### src/rtl/mpu_pkg.sv
// Shared types for the matrix-unit scratchpad read path: stream beat and
// tile-reader FSM state encoding.
package mpu_pkg;

  localparam int SPAD_ADDR_W = 16;
  localparam int SPAD_DATA_W = 8;
  localparam int SPAD_DIM_W  = 8;

  // One byte of the operand stream plus its row/tile boundary tags.
  typedef struct packed {
    logic [SPAD_DATA_W-1:0] data;
    logic                   eol;
    logic                   last;
  } beat_t;

  typedef enum logic [1:0] {
    ST_IDLE  = 2'd0,
    ST_ISSUE = 2'd1,
    ST_DRAIN = 2'd2
  } rd_state_t;

endpackage

### src/rtl/spad_rd_fifo2.sv
// Two-entry FIFO that absorbs scratchpad read returns while the stream
// consumer is stalled; push and pop may occur in the same cycle.
module spad_rd_fifo2
  import mpu_pkg::*;
(
  input  logic       clk,
  input  logic       rst_n,
  input  logic       i_push,
  input  beat_t      i_push_beat,
  input  logic       i_pop,
  output logic [1:0] o_count,
  output beat_t      o_head
);

  beat_t      r_mem [2];
  logic       r_wr_ptr;
  logic       r_rd_ptr;
  logic [1:0] r_count;

  // NOTE: the storage is reset along with the pointers so the head reads
  // as zero after reset and no byte from an aborted tile can resurface.
  // NOTE: sequential state uses non-blocking assignments only, so every
  // register samples pre-edge values regardless of statement order.
  always_ff @(posedge clk or negedge rst_n) begin
    if (!rst_n) begin
      for (int i = 0; i < 2; i++) r_mem[i] <= '0;
      r_wr_ptr <= 1'b0;
      r_rd_ptr <= 1'b0;
      r_count  <= 2'd0;
    end else begin
      if (i_push) begin
        r_mem[r_wr_ptr] <= i_push_beat;
        r_wr_ptr        <= ~r_wr_ptr;
      end
      if (i_pop) r_rd_ptr <= ~r_rd_ptr;
      r_count <= r_count + {1'b0, i_push} - {1'b0, i_pop};
    end
  end

  assign o_count = r_count;
  assign o_head  = r_mem[r_rd_ptr];

endmodule

### src/rtl/spad_tile_reader.sv
// Scratchpad tile reader: walks a 2-D tile (base/rows/cols/stride), issues
// 1-cycle-latency reads and streams the bytes row-major with eol/last tags.
module spad_tile_reader
  import mpu_pkg::*;
#(
  parameter int ADDR_W = SPAD_ADDR_W,
  parameter int DATA_W = SPAD_DATA_W,
  parameter int DIM_W  = SPAD_DIM_W
) (
  input  logic              clk,
  input  logic              rst,
  input  logic              cmd_valid,
  output logic              cmd_ready,
  input  logic [ADDR_W-1:0] cmd_base,
  input  logic [DIM_W-1:0]  cmd_rows,
  input  logic [DIM_W-1:0]  cmd_cols,
  input  logic [ADDR_W-1:0] cmd_stride,
  output logic [ADDR_W-1:0] mem_addr,
  output logic              mem_wen,
  input  logic [DATA_W-1:0] mem_rdata,
  output logic              out_valid,
  input  logic              out_ready,
  output logic [DATA_W-1:0] out_data,
  output logic              out_eol,
  output logic              out_last,
  output logic              busy,
  output logic              done
);

  rd_state_t         r_state;
  rd_state_t         w_state_nxt;

  logic [DIM_W-1:0]  r_rows;
  logic [DIM_W-1:0]  r_cols;
  logic [DIM_W-1:0]  r_row;
  logic [DIM_W-1:0]  r_col;
  logic [ADDR_W-1:0] r_stride;
  logic [ADDR_W-1:0] r_row_ptr;
  logic [ADDR_W-1:0] r_mem_addr;
  logic              r_inflight;
  logic              r_infl_eol;
  logic              r_infl_last;
  logic              r_cmd_ready;
  logic              r_done;

  logic              w_accept;
  logic              w_zero_dim;
  logic              w_col_end;
  logic              w_row_end;
  logic              w_pop;
  logic              w_has_slot;
  logic              w_issue;
  logic              w_done_nxt;
  logic [2:0]        w_occ;
  logic [2:0]        w_slots;
  logic [1:0]        w_count;
  logic [ADDR_W-1:0] w_issue_addr;
  beat_t             w_push_beat;
  beat_t             w_head;

  assign w_accept     = cmd_valid & r_cmd_ready;
  assign w_zero_dim   = (cmd_rows == '0) || (cmd_cols == '0);
  assign w_col_end    = (r_col == r_cols - DIM_W'(1));
  assign w_row_end    = (r_row == r_rows - DIM_W'(1));
  assign w_issue_addr = r_row_ptr + ADDR_W'(r_col);
  assign w_pop        = out_valid & out_ready;

  // Outstanding bytes (buffered + in flight) after this cycle's pop must
  // leave room for one more, which keeps the 2-entry FIFO from overflowing.
  assign w_occ      = {1'b0, w_count} + {2'b00, r_inflight};
  assign w_slots    = 3'd2 + {2'b00, w_pop};
  assign w_has_slot = (w_occ < w_slots);

  // NOTE: every signal written here gets a default first, so no path
  // through the case can leave one unassigned and infer a latch.
  always_comb begin
    w_state_nxt = r_state;
    w_issue     = 1'b0;
    w_done_nxt  = 1'b0;
    case (r_state)
      ST_IDLE: begin
        if (w_accept) begin
          if (w_zero_dim) w_done_nxt  = 1'b1;
          else            w_state_nxt = ST_ISSUE;
        end
      end
      ST_ISSUE: begin
        w_issue = w_has_slot;
        if (w_has_slot && w_col_end && w_row_end) w_state_nxt = ST_DRAIN;
      end
      ST_DRAIN: begin
        // The tagged last byte is the only one left once it handshakes.
        if (w_pop && w_head.last) begin
          w_state_nxt = ST_IDLE;
          w_done_nxt  = 1'b1;
        end
      end
      default: w_state_nxt = ST_IDLE;
    endcase
  end

  always_ff @(posedge clk or negedge rst) begin
    if (!rst) r_state <= ST_IDLE;
    else      r_state <= w_state_nxt;
  end

  always_ff @(posedge clk or negedge rst) begin
    if (!rst) begin
      r_rows      <= '0;
      r_cols      <= '0;
      r_row       <= '0;
      r_col       <= '0;
      r_stride    <= '0;
      r_row_ptr   <= '0;
      r_mem_addr  <= '0;
      r_inflight  <= 1'b0;
      r_infl_eol  <= 1'b0;
      r_infl_last <= 1'b0;
      r_cmd_ready <= 1'b0;
      r_done      <= 1'b0;
    end else begin
      // cmd_ready is registered so it stays low while reset is held.
      r_cmd_ready <= (w_state_nxt == ST_IDLE);
      r_done      <= w_done_nxt;
      r_inflight  <= w_issue;
      r_infl_eol  <= w_col_end;
      r_infl_last <= w_col_end & w_row_end;
      if (w_accept) begin
        r_rows    <= cmd_rows;
        r_cols    <= cmd_cols;
        r_stride  <= cmd_stride;
        r_row_ptr <= cmd_base;
        r_row     <= '0;
        r_col     <= '0;
      end else if (w_issue) begin
        r_mem_addr <= w_issue_addr;
        if (w_col_end) begin
          r_col     <= '0;
          r_row     <= r_row + DIM_W'(1);
          r_row_ptr <= r_row_ptr + r_stride;
        end else begin
          r_col <= r_col + DIM_W'(1);
        end
      end
    end
  end

  assign w_push_beat.data = mem_rdata;
  assign w_push_beat.eol  = r_infl_eol;
  assign w_push_beat.last = r_infl_last;

  spad_rd_fifo2 u_fifo (
    .clk         (clk),
    .rst_n       (rst),
    .i_push      (r_inflight),
    .i_push_beat (w_push_beat),
    .i_pop       (w_pop),
    .o_count     (w_count),
    .o_head      (w_head)
  );

  // The address is presented combinationally in the issue cycle so the
  // scratchpad samples it at that edge; otherwise it holds the last read.
  assign mem_addr  = w_issue ? w_issue_addr : r_mem_addr;
  assign mem_wen   = 1'b0;
  assign cmd_ready = r_cmd_ready;
  assign out_valid = (w_count != 2'd0);
  assign out_data  = w_head.data;
  assign out_eol   = w_head.eol;
  assign out_last  = w_head.last;
  assign busy      = (r_state != ST_IDLE);
  assign done      = r_done;

endmodule

### config.mk
export PLATFORM = ihp-sg13g2
export DESIGN_NAME = spad_tile_reader
export DESIGN_NICKNAME = d
export VERILOG_FILES = /design/src/rtl/mpu_pkg.sv /design/src/rtl/spad_rd_fifo2.sv /design/src/rtl/spad_tile_reader.sv
export SDC_FILE = /design/constraint.sdc
export NUM_CORES = 1
export LEC_CHECK = 0
export ABC_AREA = 1
export ABC_CLOCK_PERIOD_IN_PS = 3200
export BUFFER_PORTS_ARGS = -buffer_cell sg13g2_buf_4
export CORE_ASPECT_RATIO = 0.8
export CORE_MARGIN = 30
export CORE_UTILIZATION = 39
export DETAILED_ROUTE_END_ITERATION = 10
export PLACE_DENSITY = 0.58
export SKIP_CTS_REPAIR_TIMING = 1
export SLEW_MARGIN = 15
export SYNTH_ARGS = -nofsm -noshare
export SYNTH_HDL_FRONTEND = slang
export SYNTH_HIERARCHICAL = 1
export SYNTH_SLANG_ARGS = --single-unit
### constraint.sdc
create_clock -name clk -period 3.2 [get_ports clk]
set_clock_uncertainty 0.2 [all_clocks]
set_input_delay 0.32 -clock clk [delete_from_list [all_inputs] [get_ports clk]]
set_output_delay 0.32 -clock clk [all_outputs]
set_load 0.01 [all_outputs]
==> impl_metrics.prom, run 1 <==
# TYPE chip_impl_metric gauge
chip_impl_metric{name="placed_cell_area",unit="mm²"} 0.0125
chip_impl_metric{name="worst_ir_drop_vdd",unit="mV"} 31.4
chip_impl_metric{name="detailedRoute.firstIterationViolations",unit=""} 212
chip_impl_metric{name="firstDrtPassIters",unit=""} 4
chip_impl_metric{name="grt_antenna_before_repair",unit=""} 0
chip_impl_metric{name="cts-htree-levels",unit=""} 4
chip_impl_metric{name="nWellTaps",unit=""} 0
chip_impl_metric{name="tritoncts.num_buffers",unit=""} 17
chip_impl_metric{name="static_leakage",unit="nW"} 1020
chip_impl_metric{name="port-buffer-count",unit=""} 89
chip_impl_metric{name="finalWeightedCongestion",unit=""} 0.520
chip_impl_metric{name="dp.final_hpwl",unit="µm"} 18500
chip_impl_metric{name="timing.setup.tns",unit="ns"} 0
chip_impl_metric{name="final_cell_area",unit="mm²"} 0.0139
chip_impl_metric{name="finalSetupViolCount",unit=""} 0
chip_impl_info{name="critPathLaunchType",value="flip-flop"} 1
chip_impl_info{name="critical_path.most_common_cell",value="sg13g2_nand3_1"} 1
chip_impl_info{name="timing.rr.start",value="r_cols[1]"} 1
chip_impl_metric{name="initial_core_util",unit=""} 0.393
chip_impl_metric{name="count_of_filler_cells_inserted_in_the_layout",unit=""} 1667
chip_impl_metric{name="viasPerCell",unit=""} 5.77
chip_impl_metric{name="worst-r2r-setup-slack",unit="ns"} 0.83
chip_impl_info{name="synth.area.top_cells",value="sg13g2_dfrbpq_1 (48%), sg13g2_nand2_1 (9.8%), sg13g2_mux2_1 (6.1%), sg13g2_o21ai_1 (5.5%), sg13g2_xnor2_1 (4.0%)"} 1
chip_impl_metric{name="totalPowerFinal",unit="mW"} 6.59
chip_impl_metric{name="drive_gt1_frac",unit=""} 0.139
chip_impl_metric{name="drc",unit=""} 0
chip_impl_metric{name="clock_tree.buffer_depth",unit=""} 2
chip_impl_metric{name="fin_util",unit=""} 0.484
chip_impl_metric{name="antennaDiodeCount",unit=""} 0
chip_impl_info{name="worst_setup_path_startpoint",value="r_col[1]"} 1
chip_impl_metric{name="die_width",unit="µm"} 250
chip_impl_metric{name="seq_area",unit="mm²"} 0.00544
chip_impl_metric{name="clk-insertion-delay-late",unit="ns"} 0.30
chip_impl_metric{name="timing.critical_path.slowest_cell_delay",unit="ns"} 0.25
chip_impl_metric{name="routed-via-count",unit=""} 5163
chip_impl_metric{name="timing_worst_slew_pin_value",unit="ns"} 0.287
chip_impl_metric{name="core_outline_area",unit="mm²"} 0.0287
chip_impl_info{name="mostFrequentLayoutCells",value="sg13g2_nand2_1 (152), sg13g2_dfrbpq_1 (111), sg13g2_buf_4 (89)"} 1
chip_impl_metric{name="yosysTopAreaCellShare",unit=""} 0.482
chip_impl_metric{name="routed-wl-metal3",unit="µm"} 10200
chip_impl_metric{name="grt_pass1_wl",unit="µm"} 35100
chip_impl_info{name="failing_checks",value="fanout limit"} 1
chip_impl_metric{name="design.die.area",unit="mm²"} 0.0530
chip_impl_info{name="final_common_cell",value="sg13g2_nand2_1"} 1
chip_impl_metric{name="finalMaxSlewViolations",unit=""} 0
chip_impl_metric{name="max-slew-margin-rel",unit=""} 0.886
chip_impl_info{name="cts-root-buf",value="sg13g2_buf_8"} 1
chip_impl_info{name="synth_top_area_cell",value="sg13g2_dfrbpq_1"} 1
chip_impl_metric{name="metal2Wirelength",unit="µm"} 12600
chip_impl_metric{name="num_io_pins",unit=""} 91
chip_impl_metric{name="drv_fanout",unit=""} 1
chip_impl_metric{name="wirelength",unit="µm"} 23100
chip_impl_metric{name="clock.fmax",unit="MHz"} 349
chip_impl_metric{name="layout_min_cycle_time",unit="ns"} 2.87
chip_impl_metric{name="die_height",unit="µm"} 212
chip_impl_info{name="worst_hold_startpoint",value="cmd_stride[7]"} 1
chip_impl_metric{name="ys_seq_elements",unit=""} 111
chip_impl_metric{name="synth.avg_cell_area",unit="µm²"} 15.4
chip_impl_metric{name="max-cap-violations",unit=""} 0
chip_impl_info{name="cts_tree",value="built"} 1
chip_impl_metric{name="grt_pass1_vias",unit=""} 5249
chip_impl_metric{name="nNetsFinal",unit=""} 956
chip_impl_metric{name="synthesis.instances",unit=""} 733
chip_impl_info{name="holdCritPathClass",value="in -> reg"} 1
chip_impl_metric{name="cp_max_fo",unit=""} 5
chip_impl_info{name="critPathKind",value="reg -> out"} 1
chip_impl_metric{name="clock_sinks",unit=""} 111
chip_impl_metric{name="mappedNetlistNets",unit=""} 793
chip_impl_metric{name="antenna_violating_nets_post_route",unit=""} 0
chip_impl_info{name="critical_path.cell_chain",value="xor2_1 > nand2_2 > nand2_2 > nand2_2 > nand3_1 > nand3_1 > nand3_1 > nand3_1 > nand3_1 > nand3_1 > nor2_2 > inv_2 > nor3_2 > nand3_1 > nor2_1 > nand2b_1 > nand3_1 > and2_1 > buf_4"} 1
chip_impl_metric{name="endpoint_required_time_on_the_critical_path",unit="ns"} 2.68
chip_impl_metric{name="hold_violations",unit=""} 0
chip_impl_metric{name="detailedPlace.worstSlack",unit="ns"} 0.691
chip_impl_info{name="crit_path_end_kind",value="output port"} 1
chip_impl_metric{name="timing.final.ws_setup",unit="ns"} 0.333
chip_impl_metric{name="dr_wl_metal4",unit="µm"} 322
chip_impl_metric{name="detail_route.wl_per_cell",unit="µm"} 25.8
chip_impl_metric{name="rows",unit=""} 40
chip_impl_info{name="status",value="finished, violations left"} 1
chip_impl_metric{name="synth.lib_cells_used.distinct",unit=""} 31
chip_impl_metric{name="flow.area_growth_from_synthesis",unit="%"} 23.1
chip_impl_metric{name="path_clk_slew",unit="ns"} 0.03
chip_impl_info{name="grt_setup_unrepaired",value="no"} 1
chip_impl_metric{name="area_occupied_by_multi_input_gates",unit="mm²"} 0.00499
chip_impl_metric{name="min_period_over_period",unit=""} 0.896
chip_impl_metric{name="worst-endpoint-arrival",unit="ns"} 2.35
chip_impl_metric{name="globalRoute.totalOverflow",unit=""} 0
chip_impl_metric{name="yosys_warnings",unit=""} 4
chip_impl_info{name="critPathSlowestCell",value="sg13g2_dfrbpq_1"} 1
chip_impl_metric{name="grt_start_max_net_pins",unit=""} 17
chip_impl_metric{name="grtUsageTotal",unit=""} 0.0577
chip_impl_metric{name="ys_seq_area_frac",unit=""} 0.482
chip_impl_metric{name="syn-cell-area",unit="mm²"} 0.0113
chip_impl_metric{name="power_density",unit="mW/mm²"} 475
==> where the power goes <==
group / internal, mW / switching, mW
registers: 2.69 / 0.311
clock network: 0.750 / 0.393
logic: 1.16 / 1.29
total: 4.60 / 1.99
==> worst paths after layout <==
path | endpoint | depth (start not counted)
worst max-delay path | mem_addr[15] | 19
worst min-delay path | r_stride[7] | 3
worst max register to register | r_row_ptr[4] | 15
worst min register to register | u_fifo/r_mem[6] | 2
max in group asynchronous | u_fifo/r_mem[17] | 6
min in group asynchronous | r_stride[10] | 2
==> metal layers <==
metal | GRT usage | vias up | part of all wire
Metal5 | 0 | - | 0
Metal4 | 0 | 0 | 0.014
Metal3 | 0.0944 | 74 | 0.44
Metal2 | 0.141 | 2298 | 0.54
Metal1 | - | 2791 | -
==> layout make-up <==
type                       instances  area share
timing repair buffer             171       0.160
clock buffer                      17      0.0540
tie                                1    0.000523
sequential                       111       0.392
clock inverter                     1    0.000392
inverter                          85      0.0339
multi-input combinational        509       0.360
==> synth_stat cells <==
| library cell | instances |
|---|---|
| sg13g2_buf_1 | 11 |
| sg13g2_nor2_1 | 51 |
| sg13g2_dfrbpq_1 | 111 |
| sg13g2_nor3_1 | 12 |
| sg13g2_nand2_1 | 152 |
| sg13g2_a22oi_1 | 16 |
| sg13g2_tielo | 1 |
| sg13g2_o21ai_1 | 68 |
| sg13g2_nor3_2 | 4 |
| sg13g2_nand3b_1 | 6 |
| sg13g2_inv_1 | 81 |
| sg13g2_and2_1 | 3 |
| sg13g2_a21oi_1 | 30 |
| sg13g2_inv_2 | 4 |
| sg13g2_nand4_1 | 2 |
| sg13g2_or2_1 | 1 |
| sg13g2_nor2b_1 | 4 |
| sg13g2_mux2_1 | 38 |
| sg13g2_nor4_1 | 5 |
| sg13g2_a221oi_1 | 1 |
| sg13g2_nand2b_1 | 19 |
| sg13g2_nand3_1 | 35 |
| sg13g2_buf_2 | 2 |
| sg13g2_buf_8 | 7 |
| sg13g2_xor2_1 | 19 |
| sg13g2_buf_4 | 7 |
| sg13g2_nor2_2 | 3 |
| sg13g2_xnor2_1 | 31 |
| sg13g2_nand2_2 | 6 |
| sg13g2_a21o_1 | 2 |
| sg13g2_and3_1 | 1 |
==> critical path: cells and delay by family, from the launching register on <==
| family | cells | cell delay, ns |
|---|---|---|
| buf+inv | 2 | 0.14 |
| xor+xnor | 1 | 0.18 |
| simple gates | 16 | 1.44 |
| flops | 1 | 0.25 |
==> cells by family (layout without fill, tap and decap cells) <==
| logic type | count (synthesis) | in the layout | synth area share |
|---|---|---|---|
| buffers and inverters | 112 | 274 | 0.0741 |
| and+or+nand+nor | 304 | 304 | 0.219 |
| muxes | 38 | 38 | 0.0612 |
| DFF | 111 | 111 | 0.482 |
| xor gates and xnor gates | 50 | 50 | 0.0644 |
| AOI/OAI and AO/OA | 117 | 117 | 0.0978 |
| other | 1 | 1 | 0.000644 |
==> sequential cells by signal, summed over array words and instances, names as in the netlist, 2 cells and up <==
signal          flops
r_col               8
r_cols              8
r_mem_addr         16
r_row               8
r_row_ptr          16
r_rows              8
r_state             2
r_stride           16
u_fifo/o_count      2
u_fifo/r_mem       20
==> stage by stage <==
stage,std cells,hold WS [ns]
global route,895,0.000344
floorplan,733,0.0672
CTS,859,-0.0408
global placement,841,0.0783
finish,895,0.0146
detailed placement,841,0.0812
Power figures use the tool's default switching activity.
==> inputs of run 2 (changes only) <==
--- a/config.mk
+++ b/config.mk
@@ -9,9 +9,9 @@
 export ABC_CLOCK_PERIOD_IN_PS = 3200
 export BUFFER_PORTS_ARGS = -buffer_cell sg13g2_buf_4
 export CORE_ASPECT_RATIO = 0.8
-export CORE_MARGIN = 30
 export CORE_UTILIZATION = 39
 export DETAILED_ROUTE_END_ITERATION = 10
+export GPL_ROUTABILITY_DRIVEN = 1
 export PLACE_DENSITY = 0.58
 export SKIP_CTS_REPAIR_TIMING = 1
 export SLEW_MARGIN = 15
==> impl_metrics.prom, run 2 (synthesized netlist as in run 1, its figures left out) <==
# TYPE chip_impl_metric gauge
chip_impl_info{name="status",value="finished, violations left"} 1
chip_impl_info{name="failing_checks",value="fanout limit"} 1
chip_impl_metric{name="dp.final_hpwl",unit="µm"} 17300
chip_impl_metric{name="viasPerCell",unit=""} 5.83
chip_impl_metric{name="cts-htree-levels",unit=""} 4
chip_impl_info{name="critPathLaunchType",value="flip-flop"} 1
chip_impl_metric{name="clk-insertion-delay-late",unit="ns"} 0.30
chip_impl_metric{name="nWellTaps",unit=""} 0
chip_impl_metric{name="clock_tree.buffer_depth",unit=""} 2
chip_impl_metric{name="metal4_resource_use_gr",unit=""} 0
chip_impl_metric{name="grt_util_metal3",unit=""} 0.119
chip_impl_info{name="grt_setup_unrepaired",value="no"} 1
chip_impl_metric{name="cp_max_fo",unit=""} 5
chip_impl_metric{name="min_period_over_period",unit=""} 0.887
chip_impl_metric{name="worst_path_bufs_invs",unit=""} 2
chip_impl_metric{name="antenna_violating_nets_post_route",unit=""} 0
chip_impl_metric{name="fin_util",unit=""} 0.491
chip_impl_metric{name="timing.setup.tns",unit="ns"} 0
chip_impl_info{name="final_common_cell",value="sg13g2_nand2_1"} 1
chip_impl_metric{name="num_io_pins",unit=""} 91
chip_impl_metric{name="max-slew-margin-rel",unit=""} 0.880
chip_impl_metric{name="timing.final.ws_setup",unit="ns"} 0.362
chip_impl_metric{name="antennaDiodeCount",unit=""} 0
chip_impl_metric{name="finalWeightedCongestion",unit=""} 0.493
chip_impl_info{name="worst_path_dominant_cell_family",value="simple AND/OR/NAND/NOR gates"} 1
chip_impl_info{name="cts_tree",value="built"} 1
chip_impl_metric{name="area_occupied_by_multi_input_gates",unit="mm²"} 0.00499
chip_impl_metric{name="count_of_filler_cells_inserted_in_the_layout",unit=""} 1665
chip_impl_info{name="critical_path.most_common_cell",value="sg13g2_nand3_1"} 1
chip_impl_info{name="cts-root-buf",value="sg13g2_buf_8"} 1
chip_impl_metric{name="design.die.area",unit="mm²"} 0.0421
chip_impl_info{name="largest-register",value="u_fifo/r_mem"} 1
chip_impl_metric{name="max-cap-violations",unit=""} 0
chip_impl_metric{name="port-buffer-count",unit=""} 89
chip_impl_metric{name="detailedPlace.worstSlack",unit="ns"} 0.688
chip_impl_metric{name="firstDrtPassIters",unit=""} 4
chip_impl_metric{name="grt_use_metal2",unit=""} 0.172
chip_impl_metric{name="die_height",unit="µm"} 187
chip_impl_metric{name="routed-via-count",unit=""} 5157
chip_impl_info{name="critPathKind",value="reg -> out"} 1
chip_impl_metric{name="hold_violations",unit=""} 0
chip_impl_info{name="holdCritPathClass",value="in -> reg"} 1
chip_impl_metric{name="path_clk_slew",unit="ns"} 0.03
chip_impl_metric{name="finalSetupViolCount",unit=""} 0
chip_impl_metric{name="worst_ir_drop_vdd",unit="mV"} 9.27
chip_impl_metric{name="flip_flop_count_of_the_largest_register_all_copies_and_words_added",unit=""} 20
chip_impl_metric{name="seq_area",unit="mm²"} 0.00544
chip_impl_metric{name="worst-endpoint-arrival",unit="ns"} 2.32
chip_impl_metric{name="clock.fmax",unit="MHz"} 352
chip_impl_metric{name="initial_core_util",unit=""} 0.403
chip_impl_metric{name="drive_gt1_frac",unit=""} 0.139
chip_impl_metric{name="endpoint_required_time_on_the_critical_path",unit="ns"} 2.68
chip_impl_metric{name="tritoncts.num_buffers",unit=""} 17
chip_impl_metric{name="detailedRoute.firstIterationViolations",unit=""} 253
chip_impl_metric{name="rows",unit=""} 39
chip_impl_metric{name="grt_pass1_vias",unit=""} 5430
chip_impl_info{name="mostFrequentLayoutCells",value="sg13g2_nand2_1 (152), sg13g2_dfrbpq_1 (111), sg13g2_buf_4 (89)"} 1
chip_impl_metric{name="drc",unit=""} 0
chip_impl_metric{name="power_density",unit="mW/mm²"} 478
chip_impl_info{name="crit_path_end_kind",value="output port"} 1
chip_impl_metric{name="static_leakage",unit="nW"} 973
chip_impl_metric{name="globalRoute.totalOverflow",unit=""} 0
chip_impl_info{name="critPathSlowestCell",value="sg13g2_dfrbpq_1"} 1
chip_impl_metric{name="timing.critical_path.slowest_cell_delay",unit="ns"} 0.24
chip_impl_metric{name="drv_fanout",unit=""} 1
chip_impl_metric{name="finalMaxSlewViolations",unit=""} 0
chip_impl_metric{name="clock_sinks",unit=""} 111
chip_impl_metric{name="detail_route.wl_per_cell",unit="µm"} 24.7
chip_impl_info{name="critical_path.cell_chain",value="xor2_1 > nand2_2 > nand2_2 > nand2_2 > nand3_1 > nand3_1 > nand3_1 > nand3_1 > nand3_1 > nand3_1 > nor2_2 > inv_2 > nor3_2 > nand3_1 > nor2_1 > nand2b_1 > nand3_1 > and2_1 > buf_4"} 1
chip_impl_metric{name="core_outline_area",unit="mm²"} 0.0280
chip_impl_metric{name="grt_start_max_net_pins",unit=""} 17
chip_impl_metric{name="wirelength",unit="µm"} 21900
chip_impl_metric{name="grtUsageTotal",unit=""} 0.0712
chip_impl_metric{name="grt_pass1_wl",unit="µm"} 34800
chip_impl_metric{name="layout_min_cycle_time",unit="ns"} 2.84
chip_impl_info{name="globalRoute.busiestLayer",value="Metal2"} 1
chip_impl_metric{name="die_width",unit="µm"} 225
chip_impl_metric{name="flow.area_growth_from_synthesis",unit="%"} 21.7
chip_impl_metric{name="nNetsFinal",unit=""} 945
chip_impl_metric{name="timing_worst_slew_pin_value",unit="ns"} 0.302
chip_impl_metric{name="grt_antenna_before_repair",unit=""} 0
==> run 2: cell count changes in the layout (fill, tap and decap cells not counted), sizes merged <==
cell | previous run | this run
buf | 152 | 150
dlygate4sd3 | 36 | 27
==> run 2: per-stage QoR <==
| stage | std cells | hold slack [ns] | power, mW | cell area [µm²] |
|---|---|---|---|---|
| after CTS | 857 | -0.0196 | 6.59 | 13300 |
| after global routing | 884 | 0.00129 | 6.99 | 13700 |
| after floorplan | 733 | 0.0672 | 4.66 | 11300 |
| final | 884 | 0.00167 | 6.55 | 13700 |
| after global placement | 839 | 0.0786 | 5.35 | 12500 |
| after detailed placement | 839 | 0.0812 | 5.41 | 12500 |
==> run 2: layout make-up <==
class / instances / area share
tie: 1 / 0.000529
multi-input combinational: 509 / 0.364
sequential: 111 / 0.397
inverter: 85 / 0.0343
timing repair buffer: 160 / 0.150
clock buffer: 17 / 0.0546
clock inverter: 1 / 0.000397
==> run 2: layer usage <==
layer	wire length, µm	share of wire
Metal2	11500	0.53
Metal5	0	0
Metal3	10100	0.46
Metal4	199	0.0091
==> run 2: worst reg2reg max path, delay by kind of cell, from the launching register on <==
| kind | cells | stage delay (ns) |
|---|---|---|
| buffers and inverters | 6 | 0.46 |
| flip-flops | 1 | 0.21 |
| XOR/XNOR | 2 | 0.31 |
| AND/OR/NAND/NOR | 12 | 1.07 |
==> run 2: worst paths after layout <==
kind,end,slack [ns],depth (start not counted),from
hold reg to reg,u_fifo/r_mem[11],0.09,2,u_fifo/r_mem[11]
max in group asynchronous,r_col[0],2.01,4,rst
hold / removal,r_stride[13],0.002,3,cmd_stride[13]
setup / recovery,mem_addr[15],0.36,19,r_col[1]
min in group asynchronous,r_stride[15],0.20,2,rst
setup reg to reg,r_row[7],0.81,20,r_cols[1]
==> run 2: power by group <==
group	internal, mW	switching [mW]
logic	1.15	1.26
registers	2.69	0.305
clock network	0.750	0.397
total	4.59	1.96
==> inputs of run 3 (changes only) <==
==> constraint.sdc (replaced) <==
create_clock -name clk -period 3.2 [get_ports clk]
set_clock_uncertainty 0.2 [all_clocks]
set_input_delay 0.32 -clock clk [delete_from_list [all_inputs] [get_ports clk]]
set_output_delay 0.32 -clock clk [all_outputs]
set_load 0.005 [all_outputs]
==> impl_metrics.prom, run 3 (synthesized netlist as in run 1, its figures left out) <==
# TYPE chip_impl_metric gauge
chip_impl_metric{name="timing_worst_slew_pin_value",unit="ns"} 0.324
chip_impl_metric{name="clock.fmax",unit="MHz"} 342
chip_impl_info{name="mostFrequentLayoutCells",value="sg13g2_nand2_1 (152), sg13g2_dfrbpq_1 (111), sg13g2_buf_4 (89)"} 1
chip_impl_metric{name="detailedRoute.firstIterationViolations",unit=""} 195
chip_impl_info{name="critPathSlowestCell",value="sg13g2_dfrbpq_1"} 1
chip_impl_metric{name="hold_violations",unit=""} 1
chip_impl_metric{name="metal2Wirelength",unit="µm"} 11700
chip_impl_metric{name="worst-endpoint-arrival",unit="ns"} 2.41
chip_impl_info{name="final_common_cell",value="sg13g2_nand2_1"} 1
chip_impl_metric{name="routed-wl-metal3",unit="µm"} 10100
chip_impl_metric{name="viasPerCell",unit=""} 5.87
chip_impl_metric{name="antennaDiodeCount",unit=""} 0
chip_impl_metric{name="detailedPlace.worstSlack",unit="ns"} 0.663
chip_impl_metric{name="cts-htree-levels",unit=""} 4
chip_impl_metric{name="grt_pass1_vias",unit=""} 5374
chip_impl_info{name="critical_path.most_common_cell",value="sg13g2_nand3_1"} 1
chip_impl_metric{name="number_of_placed_cells_counting_well_taps",unit=""} 839
chip_impl_metric{name="port-buffer-count",unit=""} 89
chip_impl_metric{name="die_width",unit="µm"} 225
chip_impl_metric{name="timing.final.ws_setup",unit="ns"} 0.274
chip_impl_info{name="critPathLaunchType",value="flip-flop"} 1
chip_impl_info{name="critical_path.cell_chain",value="xor2_1 > nand2_2 > nand2_2 > nand2_2 > nand3_1 > nand3_1 > nand3_1 > nand3_1 > nand3_1 > nand3_1 > nor2_2 > inv_2 > nor3_2 > nand3_1 > nand2_1 > nand3_1 > o21ai_1 > buf_4"} 1
chip_impl_metric{name="timing.critical_path.slowest_cell_delay",unit="ns"} 0.25
chip_impl_metric{name="flow.area_growth_from_synthesis",unit="%"} 22.6
chip_impl_metric{name="count_of_filler_cells_inserted_in_the_layout",unit=""} 1640
chip_impl_metric{name="max-cap-violations",unit=""} 0
chip_impl_metric{name="grt_antenna_before_repair",unit=""} 0
chip_impl_metric{name="clk-insertion-delay-late",unit="ns"} 0.31
chip_impl_metric{name="dr_wl_metal4",unit="µm"} 202
chip_impl_metric{name="firstDrtPassIters",unit=""} 4
chip_impl_metric{name="routed-via-count",unit=""} 5239
chip_impl_info{name="largest-register",value="u_fifo/r_mem"} 1
chip_impl_metric{name="globalRoute.totalOverflow",unit=""} 0
chip_impl_metric{name="dp.final_hpwl",unit="µm"} 17300
chip_impl_metric{name="drive_gt1_frac",unit=""} 0.138
chip_impl_metric{name="core_outline_area",unit="mm²"} 0.0280
chip_impl_metric{name="layout_min_cycle_time",unit="ns"} 2.93
chip_impl_metric{name="endpoint_required_time_on_the_critical_path",unit="ns"} 2.68
chip_impl_info{name="cts_tree",value="built"} 1
chip_impl_info{name="cts-root-buf",value="sg13g2_buf_8"} 1
chip_impl_metric{name="power_density",unit="mW/mm²"} 471
chip_impl_metric{name="clock_tree.buffer_depth",unit=""} 2
chip_impl_metric{name="rows",unit=""} 39
chip_impl_metric{name="die_height",unit="µm"} 187
chip_impl_metric{name="seq_area",unit="mm²"} 0.00544
chip_impl_metric{name="min_period_over_period",unit=""} 0.914
chip_impl_metric{name="nWellTaps",unit=""} 0
chip_impl_info{name="highest_metal_layer_with_signal_wires",value="Metal5"} 1
chip_impl_metric{name="grt_pass1_wl",unit="µm"} 35000
chip_impl_metric{name="detail_route.wl_per_cell",unit="µm"} 24.6
chip_impl_metric{name="drc",unit=""} 0
chip_impl_metric{name="totalPowerFinal",unit="mW"} 6.52
chip_impl_metric{name="worst_ir_drop_vdd",unit="mV"} 9.11
chip_impl_metric{name="tritoncts.num_buffers",unit=""} 17
chip_impl_metric{name="finalMaxSlewViolations",unit=""} 0
chip_impl_metric{name="initial_core_util",unit=""} 0.403
chip_impl_metric{name="fin_util",unit=""} 0.495
chip_impl_metric{name="flip_flop_count_of_the_largest_register_all_copies_and_words_added",unit=""} 20
chip_impl_metric{name="placed_cell_area",unit="mm²"} 0.0125
chip_impl_metric{name="antenna_violating_nets_post_route",unit=""} 0
chip_impl_metric{name="path_clk_slew",unit="ns"} 0.03
chip_impl_metric{name="finalSetupViolCount",unit=""} 0
chip_impl_metric{name="design.die.area",unit="mm²"} 0.0421
chip_impl_metric{name="finalWeightedCongestion",unit=""} 0.493
chip_impl_info{name="status",value="finished, violations left"} 1
chip_impl_info{name="failing_checks",value="hold timing, fanout limit"} 1
chip_impl_info{name="crit_path_end_kind",value="output port"} 1
chip_impl_metric{name="cp_max_fo",unit=""} 5
chip_impl_metric{name="clock_sinks",unit=""} 111
chip_impl_info{name="critPathKind",value="reg -> out"} 1
chip_impl_metric{name="static_leakage",unit="nW"} 973
chip_impl_metric{name="area_occupied_by_multi_input_gates",unit="mm²"} 0.00499
chip_impl_metric{name="fin_hold_ws",unit="ns"} -0.00329
chip_impl_metric{name="nNetsFinal",unit=""} 954
chip_impl_metric{name="wirelength",unit="µm"} 22000
chip_impl_metric{name="grt_start_max_net_pins",unit=""} 17
chip_impl_metric{name="drv_fanout",unit=""} 1
chip_impl_metric{name="max-slew-margin-rel",unit=""} 0.871
chip_impl_metric{name="grtUsageTotal",unit=""} 0.0715
chip_impl_metric{name="num_io_pins",unit=""} 91
chip_impl_metric{name="final-instance-count-excl-fill",unit=""} 893
chip_impl_metric{name="final_cell_area",unit="mm²"} 0.0138
chip_impl_info{name="holdCritPathClass",value="in -> reg"} 1
==> run 3: changes by cell type in the layout (fill, tap and decap cells not counted), sizes merged <==
cell	delta
dlygate4sd3	+5
buf	+4
==> run 3: metal layers <==
| layer | vias up | GRT usage |
|---|---|---|
| Metal4 | 2 | 0 |
| Metal1 | 2785 | - |
| Metal2 | 2404 | 0.177 |
| Metal3 | 48 | 0.117 |
| Metal5 | - | 0 |
==> run 3: per-stage QoR <==
stage	setup TNS [ns]	hold WS (ns)
finish	0	-0.00329
global route	-0.0380	0.00233
CTS	0	-0.0206
detailed placement	0	0.0828
global placement	0	0.0789
floorplan	0	0.0672
==> run 3: layout make-up <==
class | instances | area share
clock inverters | 1 | 0.000394
clock buffers | 17 | 0.0542
multi-input cells | 509 | 0.361
tie cells | 1 | 0.000525
inverters | 85 | 0.0340
repair buffers | 169 | 0.156
flip-flops and latches | 111 | 0.393
==> run 3: worst max-delay path, delay by kind of cell (launching register included) <==
family | cells | cell delay [ns]
flip-flops | 1 | 0.25
buffers and inverters | 2 | 0.19
AO/OA/AOI/OAI | 1 | 0.09
AND/OR/NAND/NOR | 14 | 1.38
XOR/XNOR | 1 | 0.18
==> run 3: report_power, final <==
part	switching [mW]	internal [mW]
clock network	0.393	0.750
logic	1.21	1.16
registers	0.314	2.69
total	1.92	4.60
==> run 3: final timing paths <==
path / start / endpoint / slack [ns] / cells after the start
max in group asynchronous: rst / r_col[2] / 1.97 / 4
hold / removal: cmd_stride[13] / r_stride[13] / -0.003 / 3
setup / recovery: r_col[1] / mem_addr[14] / 0.27 / 18
hold reg to reg: u_fifo/r_mem[3] / u_fifo/r_mem[3] / 0.09 / 2
setup reg to reg: r_cols[1] / r_row[7] / 0.77 / 20
min in group asynchronous: rst / r_stride[15] / 0.19 / 2
